This design was run with modified .lib files in place of the original ASAP7 PDK's. Gate delays, capacitances and power were changed (see the excerpt below), so these are not the results of the original ASAP7. The PDK's .lef, .gds and wire RC files are unchanged.

==> src/rtl/conv_output_writer.sv <==
// conv_output_writer: packs convolution result pixels into little-endian
// memory words and issues one write request per word, walking a single
// output frame row by row. Each row ends with a partial word when the row
// width is not a multiple of the word size.
//
// state | meaning
// IDLE  | waiting for start after reset
// FILL  | accepting pixels into the lane buffer
// WRITE | word latched, write request pending until acknowledged
// DONE  | whole frame written, done held high until the next start
module conv_output_writer #(
  parameter int          PIXEL_WIDTH     = 16,
  parameter int          PIXELS_PER_WORD = 4,
  parameter int          OUT_WIDTH       = 63,
  parameter int          OUT_HEIGHT      = 31,
  parameter int          ROW_STRIDE      = 128,
  parameter logic [31:0] BASE_ADDR       = 32'h0000_1000
) (
  input  logic                                   clk,
  input  logic                                   rst,
  input  logic                                   clk_en,
  input  logic                                   start,
  input  logic                                   in_valid,
  output logic                                   in_ready,
  input  logic [PIXEL_WIDTH-1:0]                 in_pixel,
  output logic                                   de_req,
  input  logic                                   de_ack,
  output logic [PIXEL_WIDTH*PIXELS_PER_WORD-1:0] de_w_data,
  output logic [31:0]                            de_addr,
  output logic [3:0]                             de_nbyte,
  output logic                                   done
);

  localparam int DATA_W     = PIXEL_WIDTH * PIXELS_PER_WORD;
  localparam int PIX_BYTES  = PIXEL_WIDTH / 8;
  localparam int WORD_BYTES = DATA_W / 8;
  localparam int LANE_W     = $clog2(PIXELS_PER_WORD + 1);
  localparam int COL_W      = $clog2(OUT_WIDTH + 1);
  localparam int ROW_W      = $clog2(OUT_HEIGHT + 1);

  typedef enum logic [1:0] {
    IDLE  = 2'd0,
    FILL  = 2'd1,
    WRITE = 2'd2,
    DONE  = 2'd3
  } state_t;

  state_t              state;
  logic [LANE_W-1:0]   lane_cnt;
  logic [COL_W-1:0]    col;
  logic [COL_W-1:0]    word_idx;
  logic [ROW_W-1:0]    row;
  logic [DATA_W-1:0]   pix_buf;

  logic [DATA_W-1:0]   word_fill;
  logic [LANE_W-1:0]   lane_nxt;
  logic [COL_W-1:0]    col_nxt;
  logic                word_done;
  logic                row_end;
  logic                last_row;
  logic [31:0]         addr_calc;
  logic [3:0]          nbyte_calc;

  // Next-word view: current buffer with the incoming pixel placed in its lane,
  // plus the address and byte count the word will carry if it closes now.
  always_comb begin
    word_fill = pix_buf;
    for (int k = 0; k < PIXELS_PER_WORD; k++) begin
      if (lane_cnt == LANE_W'(k)) begin
        word_fill[k*PIXEL_WIDTH +: PIXEL_WIDTH] = in_pixel;
      end
    end
    lane_nxt   = lane_cnt + LANE_W'(1);
    col_nxt    = col + COL_W'(1);
    word_done  = (lane_nxt == LANE_W'(PIXELS_PER_WORD)) || (col_nxt == COL_W'(OUT_WIDTH));
    row_end    = (col == COL_W'(OUT_WIDTH));
    last_row   = (row == ROW_W'(OUT_HEIGHT - 1));
    addr_calc  = BASE_ADDR + 32'(row) * 32'(ROW_STRIDE) + 32'(word_idx) * 32'(WORD_BYTES);
    nbyte_calc = 4'(32'(lane_nxt) * 32'(PIX_BYTES));
  end

  // Frame sequencer: state, counters, lane buffer and all registered outputs.
  always_ff @(posedge clk or posedge rst) begin
    if (rst) begin
      state     <= IDLE;
      lane_cnt  <= '0;
      col       <= '0;
      word_idx  <= '0;
      row       <= '0;
      pix_buf   <= '0;
      in_ready  <= 1'b0;
      de_req    <= 1'b0;
      de_w_data <= '0;
      de_addr   <= '0;
      de_nbyte  <= '0;
      done      <= 1'b0;
    end else if (clk_en) begin
      case (state)
        IDLE, DONE: begin
          if (start) begin
            state    <= FILL;
            lane_cnt <= '0;
            col      <= '0;
            word_idx <= '0;
            row      <= '0;
            pix_buf  <= '0;
            in_ready <= 1'b1;
            done     <= 1'b0;
          end
        end

        FILL: begin
          if (in_valid) begin
            lane_cnt <= lane_nxt;
            col      <= col_nxt;
            if (word_done) begin
              // Buffer is cleared so the next word starts with zeroed upper lanes.
              pix_buf   <= '0;
              de_w_data <= word_fill;
              de_addr   <= addr_calc;
              de_nbyte  <= nbyte_calc;
              de_req    <= 1'b1;
              in_ready  <= 1'b0;
              state     <= WRITE;
            end else begin
              pix_buf <= word_fill;
            end
          end
        end

        WRITE: begin
          if (de_ack) begin
            de_req   <= 1'b0;
            lane_cnt <= '0;
            if (row_end) begin
              col      <= '0;
              word_idx <= '0;
              row      <= row + ROW_W'(1);
            end else begin
              word_idx <= word_idx + COL_W'(1);
            end
            if (row_end && last_row) begin
              state <= DONE;
              done  <= 1'b1;
            end else begin
              state    <= FILL;
              in_ready <= 1'b1;
            end
          end
        end

        default: begin
          state    <= IDLE;
          in_ready <= 1'b0;
          de_req   <= 1'b0;
        end
      endcase
    end
  end

endmodule

==> config.mk <==
export PLATFORM = asap7
export DESIGN_NAME = conv_output_writer
export DESIGN_NICKNAME = d
export VERILOG_FILES = /design/src/rtl/conv_output_writer.sv
export SDC_FILE = /design/constraint.sdc
export NUM_CORES = 1
export LEC_CHECK = 0
export BC_NLDM_LIB_FILES = /design/modified/asap7sc7p5t_AO_RVT_FF_nldm_211120.lib /design/modified/asap7sc7p5t_INVBUF_RVT_FF_nldm_220122.lib /design/modified/asap7sc7p5t_OA_RVT_FF_nldm_211120.lib /design/modified/asap7sc7p5t_SIMPLE_RVT_FF_nldm_211120.lib /design/modified/asap7sc7p5t_SEQ_RVT_FF_nldm_220123.lib
export BUFFER_PORTS_ARGS = -buffer_cell BUFx2_ASAP7_75t_R
export CORE_MARGIN = 0.75
export CORE_UTILIZATION = 35
export CORNER = BC
export CTS_BUF_LIST = BUFx4_ASAP7_75t_R BUFx8_ASAP7_75t_R
export DETAILED_ROUTE_END_ITERATION = 10
export GPL_ROUTABILITY_DRIVEN = 0
export GPL_TIMING_DRIVEN = 0
export PLACE_DENSITY = 0.67
export SLEW_MARGIN = 15
export SYNTH_ARGS = -nofsm -noshare
export SYNTH_HDL_FRONTEND = slang
export SYNTH_SLANG_ARGS = --single-unit
==> constraint.sdc <==
# times in ps, capacitances in fF
create_clock -name clk -period 460 [get_ports clk]
set_input_delay 46 -clock clk [delete_from_list [all_inputs] [get_ports clk]]
set_output_delay 46 -clock clk [all_outputs]
set_load 5 [all_outputs]
==> asap7_excerpts/config.mk <==
# Excerpt of asap7/config.mk
# The design's config.mk overrides what is set with ?=.
export DONT_USE_CELLS          = *x1p*_ASAP7* *xp*_ASAP7*
export DONT_USE_CELLS          += SDF* ICG*
export PLACE_DENSITY ?= 0.60
export MIN_ROUTING_LAYER       ?= M2
export MIN_CLK_ROUTING_LAYER   ?= M4
export MAX_ROUTING_LAYER       ?= M7
==> asap7_excerpts/tech.lef <==
# Excerpt of asap7/lef/asap7_tech_1x_201209.lef
LAYER M1
  TYPE ROUTING ;
  DIRECTION VERTICAL ;
  PITCH 0.036 ;
  WIDTH 0.018 ;
END M1
LAYER M2
  TYPE ROUTING ;
  DIRECTION HORIZONTAL ;
  WIDTH 0.018 ;
  PITCH 0.045 0.036 ;
END M2
LAYER M3
  TYPE ROUTING ;
  DIRECTION VERTICAL ;
  PITCH 0.036 ;
  WIDTH 0.018 ;
END M3
LAYER M4
  TYPE ROUTING ;
  DIRECTION HORIZONTAL ;
  PITCH 0.048 ;
  WIDTH 0.024 ;
END M4
LAYER M5
  TYPE ROUTING ;
  DIRECTION VERTICAL ;
  PITCH 0.048 ;
  WIDTH 0.024 ;
END M5
LAYER M6
  TYPE ROUTING ;
  DIRECTION HORIZONTAL ;
  PITCH 0.064 ;
  WIDTH 0.032 ;
END M6
LAYER M7
  TYPE ROUTING ;
  DIRECTION VERTICAL ;
  PITCH 0.064 ;
  WIDTH 0.032 ;
  TYPE ROUTING ;
  DIRECTION VERTICAL ;
END M7
# Excerpt of asap7/lef/asap7sc7p5t_28_R_1x_220121a.lef
SITE asap7sc7p5t
  CLASS CORE ;
  SIZE 0.054 BY 0.270 ;
END asap7sc7p5t
==> asap7_excerpts/setRC.tcl <==
# Excerpt of asap7/setRC.tcl
# kohm/um and fF/um, for estimates until the routed wires are extracted.
set_layer_rc -layer M2 -resistance 4.62311E-02 -capacitance 1.84542E-01
set_layer_rc -layer M3 -resistance 3.63251E-02 -capacitance 1.53955E-01
set_layer_rc -layer M4 -resistance 2.03083E-02 -capacitance 1.89434E-01
set_layer_rc -layer M5 -resistance 1.93005E-02 -capacitance 1.71593E-01
set_layer_rc -layer M6 -resistance 1.18619E-02 -capacitance 1.76146E-01
set_layer_rc -layer M7 -resistance 1.25311E-02 -capacitance 1.47030E-01
set_wire_rc -signal -resistance 3.23151E-02 -capacitance 1.73323E-01
set_wire_rc -clock -resistance 5.13971E-02 -capacitance 1.44549E-01
==> asap7_excerpts/modified/cells.lib <==
/* modified .lib (not the original values) */
/* An excerpt, not the whole library; the values are the modified ones that the flow read. It holds,
   for a selection of cell families, the type with the most total area after synthesis of run 1. It
   also covers part of the worst setup path after synthesis of run 1. Delay tables are given for
   some arcs of that path, cut to the rows and columns near its slews and loads. Of an arc's
   conditions, only those that set its delay on the path are kept. The other tables are samples, cut
   to their first index points. Units and nominal conditions, the same in each file, are given once.
   Everything else is left out. */
/* /design/modified/asap7sc7p5t_AO_RVT_FF_nldm_211120.lib (modified) */
library (asap7sc7p5t_AO_RVT_FF_nldm_211120) {
  delay_model : table_lookup;
  capacitive_load_unit (1,ff);
  leakage_power_unit : "1pW";
  time_unit : "1ps";
  voltage_unit : "1V";
  input_threshold_pct_fall : 50;
  input_threshold_pct_rise : 50;
  nom_voltage : 0.77;
  output_threshold_pct_fall : 50;
  output_threshold_pct_rise : 50;
  slew_lower_threshold_pct_fall : 10;
  slew_lower_threshold_pct_rise : 10;
  slew_upper_threshold_pct_fall : 90;
  slew_upper_threshold_pct_rise : 90;
  lu_table_template (delay_template_7x7_x1) {
    variable_1 : input_net_transition;
    variable_2 : total_output_net_capacitance;
  }
  power_lut_template (power_template_7x7_x1) {
    variable_1 : input_transition_time;
    variable_2 : total_output_net_capacitance;
  }
  cell (AO21x2_ASAP7_75t_R) {
    area : 0.10206;
    pin (Y) {
      direction : output;
      function : "(A1 * A2) + (B)";
      timing () {
        related_pin : "B";
        timing_sense : positive_unate;
        timing_type : combinational;
        when : "(!A1 * A2)";
        cell_fall (delay_template_7x7_x1) {
          index_1 ("5, 10, 20");
          index_2 ("2.88, 5.76");
          values ( \
            "28.9268, 34.7077", \
            "30.5166, 36.2928", \
            "33.6417, 39.4051" \
          );
        }
      }
    }
    pin (A1) {
      direction : input;
      capacitance : 0.805526;
      rise_capacitance : 0.805526;
      fall_capacitance : 0.796779;
    }
    pin (A2) {
      direction : input;
      capacitance : 0.826225;
      rise_capacitance : 0.826127;
      fall_capacitance : 0.826225;
    }
    pin (B) {
      direction : input;
      capacitance : 0.826554;
      rise_capacitance : 0.817201;
      fall_capacitance : 0.826554;
    }
  }
  cell (AOI211x1_ASAP7_75t_R) {
    area : 0.17496;
    pin (Y) {
      direction : output;
      function : "(!A1 * !B * !C) + (!A2 * !B * !C)";
      timing () {
        related_pin : "C";
        timing_sense : negative_unate;
        timing_type : combinational;
        when : "(!A1 * A2 * !B)";
        cell_fall (delay_template_7x7_x1) {
          index_1 ("40, 80, 160");
          index_2 ("2.88, 5.76, 11.52");
          values ( \
            "28.6509, 40.3431, 59.3391", \
            "37.141, 52.6964, 76.5367", \
            "48.0283, 68.7494, 100.308" \
          );
        }
      }
    }
    pin (A1) {
      direction : input;
      capacitance : 1.1905;
      rise_capacitance : 1.17923;
      fall_capacitance : 1.1905;
    }
    pin (A2) {
      direction : input;
      capacitance : 1.2961;
      rise_capacitance : 1.27554;
      fall_capacitance : 1.2961;
    }
    pin (B) {
      direction : input;
      capacitance : 1.26759;
      rise_capacitance : 1.24639;
      fall_capacitance : 1.26759;
    }
    pin (C) {
      direction : input;
      capacitance : 1.37758;
      rise_capacitance : 1.37758;
      fall_capacitance : 1.37544;
    }
  }
  cell (AOI21x1_ASAP7_75t_R) {
    area : 0.11664;
    leakage_power () {
      value : 137.347;
    }
    pin (Y) {
      direction : output;
      function : "(!A1 * !B) + (!A2 * !B)";
      timing () {
        related_pin : "A2";
        timing_sense : negative_unate;
        timing_type : combinational;
        cell_rise (delay_template_7x7_x1) {
          index_1 ("10, 20, 40");
          index_2 ("2.88, 5.76");
          values ( \
            "20.1051, 30.3362", \
            "23.4681, 33.8002", \
            "28.6727, 40.2129" \
          );
        }
      }
      internal_power () {
        related_pin : "B";
        when : "(!A1 * !A2)";
        rise_power (power_template_7x7_x1) {
          index_1 ("5, 10");
          index_2 ("0.36, 0.72, 1.44");
          values ( \
            "0.250096, 0.253778, 0.257605", \
            "0.245887, 0.24793, 0.251534" \
          );
        }
      }
    }
    pin (A1) {
      direction : input;
      capacitance : 1.61173;
      rise_capacitance : 1.59026;
      fall_capacitance : 1.61173;
    }
    pin (A2) {
      direction : input;
      capacitance : 1.4167;
      rise_capacitance : 1.41549;
      fall_capacitance : 1.4167;
    }
    pin (B) {
      direction : input;
      capacitance : 1.61411;
      rise_capacitance : 1.61411;
      fall_capacitance : 1.61087;
    }
  }
}
/* /design/modified/asap7sc7p5t_INVBUF_RVT_FF_nldm_220122.lib (modified) */
library (asap7sc7p5t_INVBUF_RVT_FF_nldm_211120) {
  lu_table_template (delay_template_7x7_x1) {
    variable_1 : input_net_transition;
    variable_2 : total_output_net_capacitance;
  }
  cell (BUFx2_ASAP7_75t_R) {
    area : 0.0729;
    leakage_power () {
      value : 91.3275;
    }
    pin (Y) {
      direction : output;
      function : "A";
    }
    pin (A) {
      direction : input;
      capacitance : 0.807859;
      rise_capacitance : 0.807859;
      fall_capacitance : 0.807388;
    }
  }
  cell (BUFx6f_ASAP7_75t_R) {
    area : 0.1458;
    pin (Y) {
      direction : output;
      function : "A";
      timing () {
        related_pin : "A";
        timing_sense : positive_unate;
        timing_type : combinational;
        cell_fall (delay_template_7x7_x1) {
          index_1 ("20, 40, 80, 160, 320");
          index_2 ("11.52, 23.04, 46.08, 92.16");
          values ( \
            "17.0519, 21.0284, 28.6285, 43.5778", \
            "20.8493, 24.9116, 32.5383, 47.4853", \
            "26.2263, 30.4307, 38.0854, 53.0716", \
            "33.7089, 38.0917, 45.8005, 60.6914", \
            "44.4998, 49.3049, 57.2104, 72.1595" \
          );
        }
      }
    }
    pin (A) {
      direction : input;
      capacitance : 1.86642;
      rise_capacitance : 1.86642;
      fall_capacitance : 1.86147;
    }
  }
  cell (INVx1_ASAP7_75t_R) {
    area : 0.04374;
    leakage_power () {
      value : 48.5981;
    }
    pin (Y) {
      direction : output;
      function : "!A";
      timing () {
        related_pin : "A";
        timing_sense : negative_unate;
        timing_type : combinational;
        cell_rise (delay_template_7x7_x1) {
          index_1 ("5, 10");
          index_2 ("0.72, 1.44");
          values ( \
            "5.92027, 8.17137", \
            "7.60503, 10.0883" \
          );
        }
      }
    }
    pin (A) {
      direction : input;
      capacitance : 0.786273;
      rise_capacitance : 0.78623;
      fall_capacitance : 0.786273;
    }
  }
}
/* /design/modified/asap7sc7p5t_OA_RVT_FF_nldm_211120.lib (modified) */
library (asap7sc7p5t_OA_RVT_FF_nldm_211120) {
  lu_table_template (delay_template_7x7_x1) {
    variable_1 : input_net_transition;
    variable_2 : total_output_net_capacitance;
  }
  power_lut_template (power_template_7x7_x1) {
    variable_1 : input_transition_time;
    variable_2 : total_output_net_capacitance;
  }
  cell (OA211x2_ASAP7_75t_R) {
    area : 0.11664;
    leakage_power () {
      value : 110.969;
    }
    pin (Y) {
      direction : output;
      function : "(A1 * B * C) + (A2 * B * C)";
      timing () {
        related_pin : "A1";
        timing_sense : positive_unate;
        timing_type : combinational;
        cell_rise (delay_template_7x7_x1) {
          index_1 ("5, 10, 20");
          index_2 ("1.44, 2.88, 5.76");
          values ( \
            "17.2295, 19.7967, 24.0368", \
            "18.493, 20.9751, 25.2355", \
            "20.9258, 23.4681, 27.7125" \
          );
        }
      }
      internal_power () {
        related_pin : "C";
        when : "(!A1 * A2 * B)";
        rise_power (power_template_7x7_x1) {
          index_1 ("5, 10, 20");
          index_2 ("1.44, 2.88, 5.76");
          values ( \
            "0.212846, 0.218411, 0.226975", \
            "0.210873, 0.216249, 0.224887", \
            "0.208423, 0.212964, 0.215613" \
          );
        }
      }
    }
    pin (A1) {
      direction : input;
      capacitance : 0.730574;
      rise_capacitance : 0.724463;
      fall_capacitance : 0.730574;
    }
    pin (A2) {
      direction : input;
      capacitance : 0.770066;
      rise_capacitance : 0.76959;
      fall_capacitance : 0.770066;
    }
    pin (B) {
      direction : input;
      capacitance : 0.589973;
      rise_capacitance : 0.589973;
      fall_capacitance : 0.580893;
    }
    pin (C) {
      direction : input;
      capacitance : 0.603802;
      rise_capacitance : 0.603802;
      fall_capacitance : 0.592842;
    }
  }
}
/* /design/modified/asap7sc7p5t_SIMPLE_RVT_FF_nldm_211120.lib (modified) */
library (asap7sc7p5t_SIMPLE_RVT_FF_nldm_250407) {
  lu_table_template (delay_template_7x7) {
    variable_1 : input_net_transition;
    variable_2 : total_output_net_capacitance;
  }
  cell (AND2x4_ASAP7_75t_R) {
    area : 0.1458;
    pin (Y) {
      direction : output;
      function : "(A * B)";
      timing () {
        related_pin : "A";
        timing_sense : positive_unate;
        timing_type : combinational;
        cell_fall (delay_template_7x7) {
          index_1 ("10, 20");
          index_2 ("2.88, 5.76, 11.52");
          values ( \
            "13.0957, 14.9256, 18.0572", \
            "15.8044, 17.6329, 20.7676" \
          );
        }
      }
    }
    pin (A) {
      direction : input;
      capacitance : 1.53447;
      rise_capacitance : 1.53447;
      fall_capacitance : 1.50372;
    }
    pin (B) {
      direction : input;
      capacitance : 1.47873;
      rise_capacitance : 1.4761;
      fall_capacitance : 1.47873;
    }
  }
  cell (AND3x1_ASAP7_75t_R) {
    area : 0.08748;
    cell_leakage_power : 119.937;
    leakage_power () {
      value : 119.937;
    }
    pin (Y) {
      direction : output;
      function : "(A * B * C)";
    }
    pin (A) {
      direction : input;
      capacitance : 0.888518;
      rise_capacitance : 0.887294;
      fall_capacitance : 0.888518;
    }
    pin (B) {
      direction : input;
      capacitance : 0.832928;
      rise_capacitance : 0.832928;
      fall_capacitance : 0.817735;
    }
    pin (C) {
      direction : input;
      capacitance : 0.877767;
      rise_capacitance : 0.877767;
      fall_capacitance : 0.86153;
    }
  }
  cell (FAx1_ASAP7_75t_R) {
    area : 0.20412;
    cell_leakage_power : 196.331;
    leakage_power () {
      value : 196.331;
    }
    pin (CON) {
      direction : output;
      function : "(!A * !B) + (!A * !CI) + (!B * !CI)";
      timing () {
        related_pin : "A";
        timing_sense : negative_unate;
        timing_type : combinational;
        cell_rise (delay_template_7x7) {
          index_1 ("5, 10, 20");
          index_2 ("0.72, 1.44, 2.88");
          values ( \
            "14.7484, 18.7173, 26.5678", \
            "16.1704, 20.1527, 28.0265", \
            "18.7717, 22.7537, 30.6474" \
          );
        }
      }
    }
    pin (SN) {
      direction : output;
      function : "(A * B * !CI) + (A * !B * CI) + (!A * B * CI) + (!A * !B * !CI)";
    }
    pin (A) {
      direction : input;
      capacitance : 2.5541;
      rise_capacitance : 2.5541;
      fall_capacitance : 2.55175;
    }
    pin (B) {
      direction : input;
      capacitance : 2.80247;
      rise_capacitance : 2.79839;
      fall_capacitance : 2.80247;
    }
    pin (CI) {
      direction : input;
      capacitance : 2.06411;
      rise_capacitance : 2.0613;
      fall_capacitance : 2.06411;
    }
  }
  cell (NAND2x1_ASAP7_75t_R) {
    area : 0.08748;
    cell_leakage_power : 83.246;
    leakage_power () {
      value : 83.246;
    }
    pin (Y) {
      direction : output;
      function : "(!A) + (!B)";
      timing () {
        related_pin : "A";
        timing_sense : negative_unate;
        timing_type : combinational;
        cell_rise (delay_template_7x7) {
          index_1 ("5, 10");
          index_2 ("0.72, 1.44");
          values ( \
            "8.29779, 10.4402", \
            "10.0516, 12.2068" \
          );
        }
      }
    }
    pin (A) {
      direction : input;
      capacitance : 1.54294;
      rise_capacitance : 1.54294;
      fall_capacitance : 1.49479;
    }
    pin (B) {
      direction : input;
      capacitance : 1.54519;
      rise_capacitance : 1.54288;
      fall_capacitance : 1.54519;
    }
  }
  cell (NOR2x1_ASAP7_75t_R) {
    area : 0.08748;
    cell_leakage_power : 41.7443;
    leakage_power () {
      value : 41.7443;
    }
    pin (Y) {
      direction : output;
      function : "(!A * !B)";
    }
    pin (A) {
      direction : input;
      capacitance : 1.28554;
      rise_capacitance : 1.24225;
      fall_capacitance : 1.28554;
    }
    pin (B) {
      direction : input;
      capacitance : 1.30294;
      rise_capacitance : 1.30294;
      fall_capacitance : 1.30063;
    }
  }
  cell (NOR2x2_ASAP7_75t_R) {
    area : 0.1458;
    pin (Y) {
      direction : output;
      function : "(!A * !B)";
      timing () {
        related_pin : "B";
        timing_sense : negative_unate;
        timing_type : combinational;
        cell_rise (delay_template_7x7) {
          index_1 ("20, 40, 80");
          index_2 ("1.44, 2.88");
          values ( \
            "13.8863, 18.0572", \
            "17.4635, 22.8702", \
            "22.14, 29.2573" \
          );
        }
      }
    }
    pin (A) {
      direction : input;
      capacitance : 2.48781;
      rise_capacitance : 2.40576;
      fall_capacitance : 2.48781;
    }
    pin (B) {
      direction : input;
      capacitance : 2.62736;
      rise_capacitance : 2.62736;
      fall_capacitance : 2.62238;
    }
  }
  cell (OR3x1_ASAP7_75t_R) {
    area : 0.08748;
    cell_leakage_power : 65.526;
    leakage_power () {
      value : 65.526;
    }
    pin (Y) {
      direction : output;
      function : "(A) + (B) + (C)";
      timing () {
        related_pin : "A";
        timing_sense : positive_unate;
        timing_type : combinational;
        cell_rise (delay_template_7x7) {
          index_1 ("5, 10, 20");
          index_2 ("0.72, 1.44");
          values ( \
            "8.68741, 10.4975", \
            "9.91121, 11.7236", \
            "11.5828, 13.4213" \
          );
        }
      }
    }
    pin (A) {
      direction : input;
      capacitance : 0.777897;
      rise_capacitance : 0.777897;
      fall_capacitance : 0.776436;
    }
    pin (B) {
      direction : input;
      capacitance : 0.729693;
      rise_capacitance : 0.715737;
      fall_capacitance : 0.729693;
    }
    pin (C) {
      direction : input;
      capacitance : 0.769059;
      rise_capacitance : 0.753464;
      fall_capacitance : 0.769059;
    }
  }
  cell (TIEHIx1_ASAP7_75t_R) {
    area : 0.04374;
    cell_leakage_power : 0.812955;
    leakage_power () {
      value : 0.812955;
    }
    pin (H) {
      direction : output;
      function : "1";
    }
  }
  cell (XNOR2x2_ASAP7_75t_R) {
    area : 0.16038;
    cell_leakage_power : 168.258;
    leakage_power () {
      value : 168.258;
    }
    pin (Y) {
      direction : output;
      function : "(A * B) + (!A * !B)";
      timing () {
        related_pin : "A";
        timing_sense : non_unate;
        timing_type : combinational;
        cell_rise (delay_template_7x7) {
          index_1 ("5, 10");
          index_2 ("1.44, 2.88, 5.76");
          values ( \
            "30.4809, 33.814, 39.798", \
            "32.1793, 35.5203, 41.4984" \
          );
        }
      }
    }
    pin (A) {
      direction : input;
      capacitance : 1.55843;
      rise_capacitance : 1.5492;
      fall_capacitance : 1.55843;
    }
    pin (B) {
      direction : input;
      capacitance : 1.46065;
      rise_capacitance : 1.46065;
      fall_capacitance : 1.32223;
    }
  }
}
/* /design/modified/asap7sc7p5t_SEQ_RVT_FF_nldm_220123.lib (modified) */
library (asap7sc7p5t_SEQ_RVT_FF_nldm_220123) {
  lu_table_template (delay_template_7x7) {
    variable_1 : input_net_transition;
    variable_2 : total_output_net_capacitance;
  }
  power_lut_template (passive_power_template_7x1) {
    variable_1 : input_transition_time;
  }
  cell (DFFASRHQNx1_ASAP7_75t_R) {
    area : 0.37908;
    leakage_power () {
      value : 326.047;
    }
    pin (QN) {
      direction : output;
      function : "IQN";
      timing () {
        related_pin : "CLK";
        timing_sense : non_unate;
        timing_type : rising_edge;
        cell_fall (delay_template_7x7) {
          index_1 ("5, 10");
          index_2 ("1.44, 2.88");
          values ( \
            "41.2495, 47.6917", \
            "42.8175, 49.2604" \
          );
        }
      }
    }
    pin (CLK) {
      direction : input;
      capacitance : 0.598751;
      rise_capacitance : 0.598751;
      fall_capacitance : 0.59852;
      internal_power () {
        when : "(!D * !RESETN * !SETN * !QN)";
        rise_power (passive_power_template_7x1) {
          index_1 ("5, 10, 20");
          values ( \
            "0.257565, 0.253838, 0.250228" \
          );
        }
      }
    }
    pin (D) {
      direction : input;
      capacitance : 0.741881;
      rise_capacitance : 0.741881;
      fall_capacitance : 0.738408;
    }
    pin (RESETN) {
      direction : input;
      capacitance : 0.955462;
      rise_capacitance : 0.955462;
      fall_capacitance : 0.952361;
    }
    pin (SETN) {
      direction : input;
      capacitance : 1.38571;
      rise_capacitance : 1.38291;
      fall_capacitance : 1.38571;
    }
    ff (IQN,IQNN) {
      clear : "!SETN";
      clocked_on : "CLK";
      next_state : "!D";
      preset : "!RESETN";
    }
  }
}
Results with the modified .lib:
# --- The excerpt's cells in the synthesized netlist of run 1 ---
synth_cells_by_type:
  columns: ["cell", "n", "area_um2"]
  rows:
  - ["DFFASRHQNx1", 167, 63.306]
  - ["OA211x2", 74, 8.631]
  - ["AOI21x1", 68, 7.932]
  - ["NAND2x1", 77, 6.736]
  - ["INVx1", 151, 6.605]
  - ["BUFx2", 90, 6.561]
  - ["OR3x1", 18, 1.575]
  - ["AND3x1", 17, 1.487]
  - ["NOR2x1", 17, 1.487]
  - ["NOR2x2", 10, 1.458]
  - ["XNOR2x2", 2, 0.321]
  - ["BUFx6f", 2, 0.292]
  - ["FAx1", 1, 0.204]
  - ["AOI211x1", 1, 0.175]
  - ["AND2x4", 1, 0.146]
  - ["AO21x2", 1, 0.102]
  - ["TIEHIx1", 1, 0.044]
  - ["types not in the excerpt (20)", 135, 14.624]
  - ["all cells", 833, 121.685]

# --- Worst setup path after synthesis of run 1, arc by arc ---
# No wires, ideal clock.
synth_path_start:
  path_kind: "register to register"
  launch_clk_at_ps: 0.0
synth_path_arcs:
  columns: ["cell", "arc", "edges", "in_slew_ps", "fanout", "load_fF", "arc_delay_ps"]
  rows:
  - ["DFFASRHQNx1", "CLK to QN", "rise to fall", 0.0, 1, 1.86, 41.6]
  - ["BUFx6f", "A to Y", "fall to fall", 21.8, 9, 11.84, 17.5]
  - ["AND2x4", "A to Y", "fall to fall", 11.3, 2, 1.58, 12.6]
  - ["AO21x2", "B to Y", "fall to fall", 4.6, 3, 3.65, 30.3]
  - ["AOI21x1", "A2 to Y", "fall to rise", 18.9, 5, 4.83, 30.1]
  - ["AOI211x1", "C to Y", "rise to fall", 47.3, 7, 9.67, 56.1]
  - ["BUFx6f", "A to Y", "fall to fall", 133.2, 10, 26.22, 36.6]
  - ["NOR2x2", "B to Y", "fall to rise", 23.4, 1, 0.74, 12.4]
synth_capture:
  arrival_ps: 237.1
  t_required_ps: 444.2
  setup_slack_ps: 207.1

Results with the modified .lib:
==> impl_metrics.csv, run 1 <==
group,metric,value,unit
sta,post-route-period-util,62.60,%
synth,syn_area_per_cell,0.1461,µm²
cts,post-cts-setup-buffer-count,0,
outcome,status,"complete, no violations",
layout,area_delta_synth_final,20.68,%
floorplanning,core_area,342.0,µm²
sta,clock.fmax,3473,MHz
worst_setup_path,cp-start-kind,"flop",
route,ant_nets,0,
sta,holdWs,9.362,ps
route,wl_per_cell,2.045,µm
floorplanning,die_h,20.15,µm
placement,dp_hpwl,1947,µm
pwr,peakVddDrop,0.004658,V
synth,syn-cell-area,121.7,µm²
worst_setup_path,crit_type,"flop to flop",
synth,synth-seq-cells,167,
cts,ctsHoldBuffers,1,
placement,io_buffers,86,
sta,setup_viol_count_final,0,
floorplanning,start_util,35.58,%
synth,synth_top_area_share,52.02,%
route,drtIter0Drc,298,
global_route,grt_usage,7.887,%
synth,synth_compound_area_share,23.06,%
worst_setup_path,timing.rr.end,"de_w_data[50]",
layout,drive_gt1_share,30.12,%
global_route,grt_pass1_wl,4086,µm
pwr,power_switching,1318,µW
cts,root_buffer,"BUFx4",
layout,mostFrequentLayoutCell,"BUFx2",
worst_setup_path,r2r.worst_path.cells,8,
synth,yosysTopAreaCell,"DFFASRHQNx1",
worst_setup_path,critPathLaunch,"col[2]",
pwr,sw_frac_of_total,51.29,%
synth,synthAdderAreaFrac,0.1677,%
layout,antenna_cells,0,
synth,synth_xor_area_share,0.3954,%
sta,finalMaxSlewViolations,0,
layout,seq_area,63.31,µm²
pwr,power.internal,1252,µW
worst_setup_path,critPathCapture,"de_w_data[50]",
cts,cts.sinks,167,
route,drc_errors,0,
sta,skew,5.221,ps
cts,clkSlewWorstSetupHoldPaths,14,ps
worst_setup_path,worstPathMaxFanout,10,
floorplanning,die_w,20.15,µm
layout,fill_cells,1702,
floorplanning,rows,68,
synth,synthCells,833,
route,vias,8473,
cts,cts_tree,"built",
floorplanning,die_area,405.8,µm²
sta,setup_tns,0,ps
synth,synth.top_cells.by_area,"DFFASRHQNx1 (52%), OA211x2 (7.1%), AOI21x1 (6.5%)",
synth,synth_comb_area_leader,"compound AO/OA/AOI/OAI gates",
sta,rsz0062_at_grt,"false",
pwr,combPwrFrac,50.0,%
layout,multi_input_area,44.40,µm²
sta,period_needed,288.0,ps
global_route,grt_max_degree,51,
pwr,clock_power_share,18.7,%
layout,fin_area,146.9,µm²
worst_setup_path,r2r_setup_slack,172,ps
synth,yosys_warnings,1,
global_route,grt_pass1_vias,7734,
cts,clock_latency,55,ps
synth,yosysUniqueCellTypes,37,
sta,tightestPinTransition,160.3,ps
min_path,hold_path.class,"primary input to async pin",
placement,place_area,141.5,µm²
floorplanning,io_pins,125,
pwr,p_total,2570,µW
pwr,p_leak,0.09644,µW
route,drtPass1Iterations,4,
route,wl,2614,µm
cts,htreeDepth,4,
layout,layout_common_cells,"BUFx2 (177), DFFASRHQNx1 (167), TIEHIx1 (167), INVx1 (151), NAND2x1 (77)",
worst_setup_path,worstReg2RegStart,"col[2]",
synth,synth-simple-area-share,12.86,%
global_route,gr-total-overflow,0,
worst_setup_path,required,499,ps
cts,post_cts_resized,0,
sta,slew-limit-headroom,49.89,%
sta,hold_violations,0,
layout,nNetsFinal,1152,
synth,seq_area_frac_synth,52.02,%
cts,cts_buffer_depth,2,
pwr,p_seq_share,31.3,%
flow_run,drv_cap,0,
cts,cts_buffers,17,
pwr,pwr_density_cell,17500,nW/µm²
worst_setup_path,critPathArrivalTime,327,ps
route,vias_per_cell,6.630,
worst_setup_path,end_kind,"flop",
registers in the layout, summed over array words and instances (netlist names), 2 cells and up:
signal	flops
col	6
de_w_data	64
de_nbyte	3
de_addr	11
lane_cnt	3
word_idx	6
state	2
row	5
pix_buf	64
worst min-delay path by stage:
| stage | cells after the start | startpoint | slack, ps | to |
|---|---|---|---|---|
| after detailed placement | 1 | de_addr[13] | 41 | de_addr[13] |
| after floorplan | 1 | de_addr[13] | 39 | de_addr[13] |
| after global routing | 3 | rst | 8 | state[1] |
| after global placement | 1 | de_addr[13] | 40 | de_addr[13] |
| final | 3 | rst | 9 | state[1] |
| after CTS | 3 | rst | 9 | state[1] |
cell usage after synthesis (all sizes together):
cell,n
DFFASRHQN,167
INV,153
BUF,95
NAND2,77
OA211,74
AOI21,68
AO32,48
NOR2,27
OA21,20
OR3,18
AND3,17
AO21,16
AND2,11
OAI21,9
OR4,5
OR5,5
OR2,4
AND4,2
AND5,2
AO22,2
AOI22,2
OAI22,2
XNOR2,2
AO31,1
AOI211,1
FA,1
OA22,1
TIEHI,1
TIELO,1
XOR2,1
area by class of cell:
type / instances / share of cell area, %
clock buffers: 18 / 2.095
flip-flops and latches: 167 / 43.11
plain buffers: 95 / 4.845
repair buffers: 90 / 5.212
inverters: 153 / 4.656
clock inverters: 14 / 1.519
multi-input cells: 416 / 30.23
tie cells: 189 / 5.629
well taps: 136 / 2.701
worst max-delay path, stage by stage (launching register included):
cell and delay [ps]:
DFFASRHQNx1 58, OR5x1 40, OA22x2 25, BUFx2 23, OR2x2 18, BUFx2 19
BUFx2 28, BUFx2 33, AOI21x1 20
cell families after synthesis:
family | Yosys count
and+or+nand+nor | 168
adders and majority gates | 1
AOI/OAI and AO/OA | 244
buffers and inverters | 248
DFF | 167
other | 2
xor gates and xnor gates | 3
through the flow:
step                      worst slack, ps  std cells  utilization, %
final                               172.0       1278           42.93
after global routing                163.7       1278           42.93
after CTS                           171.5       1278           42.93
after detailed placement            175.2       1245           41.36
after global placement              110.2       1242           40.96
after floorplan                     201.9       1020               -
layer usage:
layer	vias to the layer above	share of wire [%]	routed length, µm	global-route usage, %
M1	3154	-	-	-
M7	-	0	0	0
M5	0	2.4	64	1.791
M4	75	11	289	2.780
M3	553	49	1290	15.51
M2	4691	37	969	18.66
M6	0	0	0	0
power groups by stage:
stage          clock, µW  combinational (µW)  sequential (µW)
3_5_place_dp           0                1290              814
4_1_cts              486                1290              805
3_3_place_gp           0                1270              816
5_1_grt              501                1340              817
2_1_floorplan          0                1040              795
6_report             482                1280              804
(Power assumes the default switching activity.)
==> run 2, diff against run 1 <==
- ABC_AREA: not set -> 1
- PLACE_DENSITY: 0.67 -> 0.64
- clock period: 460 -> 290 ps (I/O delays scaled with it)
Results with the modified .lib:
==> run 2 against run 1 <==
  * Final area rose by 16%
  * Area after synthesis rose by 19%
  * Largest cell class is now multi-input gates
  * Sequential share of layout area fell by 6.0 points
  * Flip-flop and latch count did not move
  * First-iteration DRC count fell by 37%
  * Critical path type unchanged
  * Largest power group unchanged
  * Synthesized cell count rose by 26%
  * Critical endpoint is now de_addr[11]
==> impl_metrics.csv, run 2 <==
group,metric,value,unit
route,drtPass1Iterations,4,
global_route,grt_usage,8.269,%
synth,yosysUniqueCellTypes,35,
route,ant_nets,0,
floorplanning,core_area,411.2,µm²
layout,nNetsFinal,1382,
floorplanning,die_area,476.7,µm²
synth,yosysTopAreaCell,"DFFASRHQNx1",
flow_run,drv_cap,0,
worst_setup_path,slowest_stage,"DFFASRHQNx1",
min_path,hold_path.class,"primary input to flop",
route,vias_per_cell,6.382,
sta,hold_violations,0,
synth,synth.cells.most_frequent,"NAND2x1 (186), INVx1 (168), DFFASRHQNx1 (167)",
synth,synth_most_common_cell,"NAND2x1",
route,drtIter0Drc,187,
route,vias,9714,
layout,area_delta_synth_final,17.72,%
synth,synth_async_sr_flop_share,100.0,%
layout,fin_area,170.4,µm²
sta,post-route-worst-setup-slack,33.16,ps
synth,synth.top_cells.by_area,"DFFASRHQNx1 (44%), NAND2x1 (11%), OAI21x1 (10%)",
sta,tightestPinTransition,144.5,ps
cts,cts.sinks,167,
placement,dpl_worst_slack,37.95,ps
global_route,grt_pass1_vias,8979,
floorplanning,start_util,35.20,%
floorplanning,die_h,21.83,µm
sta,post-route-period-util,88.57,%
cts,clock_latency,55,ps
route,wl_per_cell,2.080,µm
placement,place_area,165.7,µm²
global_route,gr-total-overflow,0,
sta,holdWs,4.540,ps
synth,synthCells,1046,
global_route,grt_pass1_wl,4955,µm
cts,clkSlewWorstSetupHoldPaths,13,ps
synth,synthFlopType,"DFFASRHQNx1",
layout,drive_gt1_share,33.16,%
cts,cts_buffer_depth,2,
floorplanning,die_w,21.83,µm
sta,skew,4.550,ps
cts,htreeDepth,4,
cts,cts_buffers,17,
cts,root_buffer,"BUFx4",
cts,ctsHoldBuffers,3,
worst_setup_path,crit_type,"flop to flop",
sta,period_needed,256.8,ps
worst_setup_path,end_kind,"flop",
layout,layout_common_cells,"NAND2x1 (186), INVx1 (168), DFFASRHQNx1 (167), TIEHIx1 (167), BUFx2 (145)",
layout,antenna_cells,0,
floorplanning,rows,75,
sta,setup_viol_count_final,0,
route,wl,3166,µm
route,drc_errors,0,
worst_setup_path,required,329,ps
cts,cts_tree,"built",
sta,rsz0062_at_grt,"false",
synth,syn-cell-area,144.7,µm²
route,route.m3.wl,1592,µm
route,m2Wirelength,1234,µm
worst_setup_path,critPathArrivalTime,296,ps
outcome,status,"complete, no violations",
synth,syn_area_per_cell,0.1384,µm²
placement,io_buffers,102,
placement,dp_hpwl,2399,µm
worst_setup_path,cp_slowest_stage_delay,63,ps
sta,setup_tns,0,ps
floorplanning,io_pins,125,
sta,clock.fmax,3893,MHz
sta,finalMaxSlewViolations,0,
synth,synth_top_area_share,43.74,%
cts,post-cts-setup-buffer-count,0,
synth,yosys_warnings,1,
global_route,grt_max_degree,64,
layout,mostFrequentLayoutCell,"NAND2x1",
worst_setup_path,cpMostUsedCell,"INVx1",
synth,synth-seq-cells,167,
worst_setup_path,worstPathMaxFanout,5,
sta,slew-limit-headroom,54.84,%
pwr,p_leak,0.1207,µW
layout,stdcell_count,1522,
pwr,pwr_density_cell,30330,nW/µm²
worst_setup_path,cp-start-kind,"flop",
layout,largest_registers,"de_w_data (64), pix_buf (64), de_addr (11)",
worst_setup_path,crit_chain,"INVx1 -> AND2x2 -> FAx1 -> INVx1 -> AND3x1 -> XOR2x2 -> OAI21x1",
route,dr_wl_m4,266,µm
pwr,peakVddDrop,0.008373,V
placement,dp_cells,1487,
synth,seq_area_frac_synth,43.74,%
cts,post_cts_resized,0,
## run 2: power breakdown
part / internal (µW) / switching [µW] / leakage (µW)
registers: 947 / 307 / 0.0315
logic: 1080 / 2060 / 0.0849
clock network: 374 / 395 / 0.00422
## run 2: final timing paths
check / start / end / slack [ps] / depth (start not counted)
setup / recovery: row[0] / de_addr[11] / 33 / 7
hold / removal: clk_en / done / 5 / 4
max in group asynchronous: rst / pix_buf[44] / 157 / 6
hold reg to reg: de_req / de_req / 41 / 1
min in group asynchronous: rst / de_addr[3] / 7 / 4
setup reg to reg: row[0] / de_addr[11] / 33 / 7
## run 2: layout make-up
type                       instances  area (µm²)
timing repair buffer             107       8.529
tap                              150       4.374
inverter                         181       8.384
sequential                       167       63.31
tie                              189       8.267
buffer                            78       8.544
clock buffer                      21       3.601
fill                            2088       240.8
clock inverter                    11      0.8894
multi-input combinational        618       64.47
## run 2: per-layer routing
metal	up-vias	share of wire [%]	GRT usage, %
M1	3633	-	-
M2	5498	39	19.80
M3	491	50	16.71
M4	92	8.4	2.000
M5	0	2.3	1.900
M6	0	0	0
M7	-	0	0
## run 2: through the flow
step,power (µW),util (%)
finish,5166,41.44
global route,5350,41.44
CTS,5200,41.44
detailed placement,4423,40.29
global placement,4404,40.06
floorplan,3899,-
## run 2: worst max-delay path: cells and delay by family (launching register included)
kind | cells | cell delay [ps]
fa+ha+maj | 1 | 36
xor+xnor | 1 | 30
flops | 1 | 63
compound gates | 1 | 9
buf+inv | 2 | 61
simple gates | 2 | 40
## run 2: cell families (layout without fill, tap and decap cells)
| kind of cell | Yosys count | after routing | synth area share (%) |
|---|---|---|---|
| AOI/OAI and AO/OA | 259 | 259 | 19.26 |
| buffers and inverters | 259 | 398 | 11.65 |
| and+or+nand+nor | 348 | 348 | 24.04 |
| other | 2 | 189 | 0.06045 |
| adders and majority gates | 1 | 1 | 0.1410 |
| xor gates and xnor gates | 10 | 10 | 1.108 |
| DFF | 167 | 167 | 43.74 |
==> run 3, diff against run 2 <==
- GPL_TIMING_DRIVEN: 0 -> 1
Results with the modified .lib:
==> run 3 against run 2 <==
  * Die area unchanged
  * Highest routed layer unchanged
  * Clock-buffer cell count decreased by 2
  * Largest power group unchanged
  * Sequential power about the same
  * Global-route usage is 0.86 points lower
  * Non-clock buffer count fell by 44
  * Critical path type unchanged
  * Register-to-register slack worse by 20 ps
  * Maximum frequency shrank 7.3%
  * Hold slack better by 1.2 ps
  * Clock skew grew 0.20 ps
  * Via count decreased by 3.7%
  * Power fell by 2.7%
==> impl_metrics.csv, run 3 (same netlist as run 2, synthesis figures left out) <==
group,metric,value,unit
sta,clock.fmax,3609,MHz
pwr,sw_frac_of_total,54.05,%
route,wl_per_cell,1.919,µm
floorplanning,io_pins,125,
min_path,hold_path.class,"primary input to flop",
layout,seq_area,63.31,µm²
route,drc_errors,0,
layout,nNetsFinal,1338,
layout,antenna_cells,0,
cts,cts.sinks,167,
sta,post-route-worst-setup-slack,12.92,ps
cts,post_cts_resized,0,
worst_setup_path,critPathLaunch,"state[0]",
worst_setup_path,worstReg2RegStart,"state[0]",
floorplanning,die_area,476.7,µm²
placement,dpl_worst_slack,41.95,ps
sta,setup_tns,0,ps
cts,cts_buffers,17,
route,wl,2836,µm
sta,period_needed,277.1,ps
pwr,p_leak,0.1143,µW
route,route.m3.wl,1452,µm
floorplanning,rows,75,
sta,skew,4.750,ps
placement,io_buffers,102,
worst_setup_path,required,337,ps
route,vias,9359,
layout,multi_input_area,64.57,µm²
global_route,grt_usage,7.414,%
pwr,pwr_density_cell,30360,nW/µm²
sta,hold_violations,0,
flow_run,drv_cap,0,
sta,slew-limit-headroom,53.08,%
outcome,status,"complete, no violations",
layout,drive_gt1_share,30.95,%
worst_setup_path,crit_type,"flop to flop",
sta,rsz0062_at_grt,"false",
pwr,power.internal,2310,µW
cts,clock_latency,55,ps
sta,finalMaxSlewViolations,0,
cts,root_buffer,"BUFx4",
global_route,grt_pass1_wl,4548,µm
pwr,power_switching,2716,µW
cts,htreeDepth,4,
floorplanning,start_util,35.20,%
cts,clkSlewWorstSetupHoldPaths,14,ps
layout,mostFrequentLayoutCell,"NAND2x1",
route,drtIter0Drc,219,
min_path,min_from,"clk_en",
placement,dp_hpwl,2088,µm
worst_setup_path,cp-start-kind,"flop",
pwr,p_seq_share,24.7,%
sta,tightestPinTransition,150.2,ps
layout,largest_registers,"de_w_data (64), pix_buf (64), de_addr (11)",
worst_setup_path,end_kind,"flop",
global_route,grt_max_degree,68,
route,ant_nets,0,
route,routed.top_layer,"M5",
pwr,clock_power_share,14.5,%
floorplanning,die_h,21.83,µm
floorplanning,die_w,21.83,µm
route,m2Wirelength,1098,µm
sta,setup_viol_count_final,0,
route,vias_per_cell,6.332,
cts,cts_tree,"built",
cts,cts_buffer_depth,2,
cts,post-cts-setup-buffer-count,0,
layout,area_delta_synth_final,14.41,%
global_route,grt_pass1_vias,8635,
route,dr_wl_m4,217,µm
layout,layout_common_cells,"NAND2x1 (186), INVx1 (169), DFFASRHQNx1 (167), TIEHIx1 (167), OAI21x1 (127)",
layout,fill_cells,2078,
sta,post-route-period-util,95.55,%
worst_setup_path,critPathArrivalTime,324,ps
pwr,peakVddDrop,0.007330,V
worst_setup_path,worstPathMaxFanout,54,
route,drtPass1Iterations,3,
floorplanning,core_area,411.2,µm²
global_route,gr-total-overflow,0,
pwr,combPwrFrac,60.7,%
run 3: cell count changes in the layout (fill, tap and decap cells not counted), sizes merged:
cell,delta
BUF,-46
CKINVDC,+1
INV,+1
run 3: cell type report:
cell class	count	share of cell area [%]
clock inverters	13	0.7133
inverters	181	5.055
multi-input cells	618	39.00
flip-flops and latches	167	38.24
tie cells	189	4.993
repair buffers	141	7.397
clock buffers	19	1.964
well taps	150	2.642
run 3: worst max-delay path: stages (launching register included):
cell and delay (ps):
DFFASRHQNx1 67, INVx3 20, NAND2x1 22, AND3x2 19
OR4x2 38, BUFx24 25, NAND2x1 31, OAI21x1 11
run 3: final timing paths:
check | slack (ps) | to | depth (start not counted)
max in group asynchronous | 186 | de_w_data[44] | 6
worst max-delay path | 13 | pix_buf[14] | 7
worst min register to register | 41 | in_ready | 1
worst min-delay path | 6 | done | 4
worst max register to register | 13 | pix_buf[14] | 7
min in group asynchronous | 10 | pix_buf[27] | 5
run 3: power by group through the flow:
stage / clock [µW] / combinational (µW) / sequential, µW
after floorplan: 0 / 2660 / 1240
after global placement: 0 / 3040 / 1260
after detailed placement: 0 / 3060 / 1260
after CTS: 740 / 3070 / 1250
after global routing: 766 / 3180 / 1260
final: 730 / 3050 / 1240
run 3: per-stage QoR:
| step | hold slack [ps] | std cells | cell area [µm²] | utilization [%] | total power [µW] |
|---|---|---|---|---|---|
| floorplan | 37.81 | 1233 | 152.9 | - | 3899 |
| global placement | 40.32 | 1442 | 160.8 | 39.12 | 4302 |
| detailed placement | 40.42 | 1442 | 160.8 | 39.12 | 4323 |
| CTS | 1.182 | 1477 | 165.5 | 40.25 | 5060 |
| global route | 2.958 | 1478 | 165.6 | 40.27 | 5207 |
| finish | 5.692 | 1478 | 165.6 | 40.27 | 5026 |
run 3: layer usage:
metal | vias to the layer above | GRT usage [%]
M7 | - | 0
M6 | 0 | 0
M5 | 0 | 1.858
M4 | 87 | 2.073
M3 | 433 | 15.15
M2 | 5294 | 17.14
M1 | 3545 | -
run 3: timing repair:
item,in CTS,in global routing
hold endpoints to repair,34,1
setup endpoints to repair,0,0
hold buffers,3,1
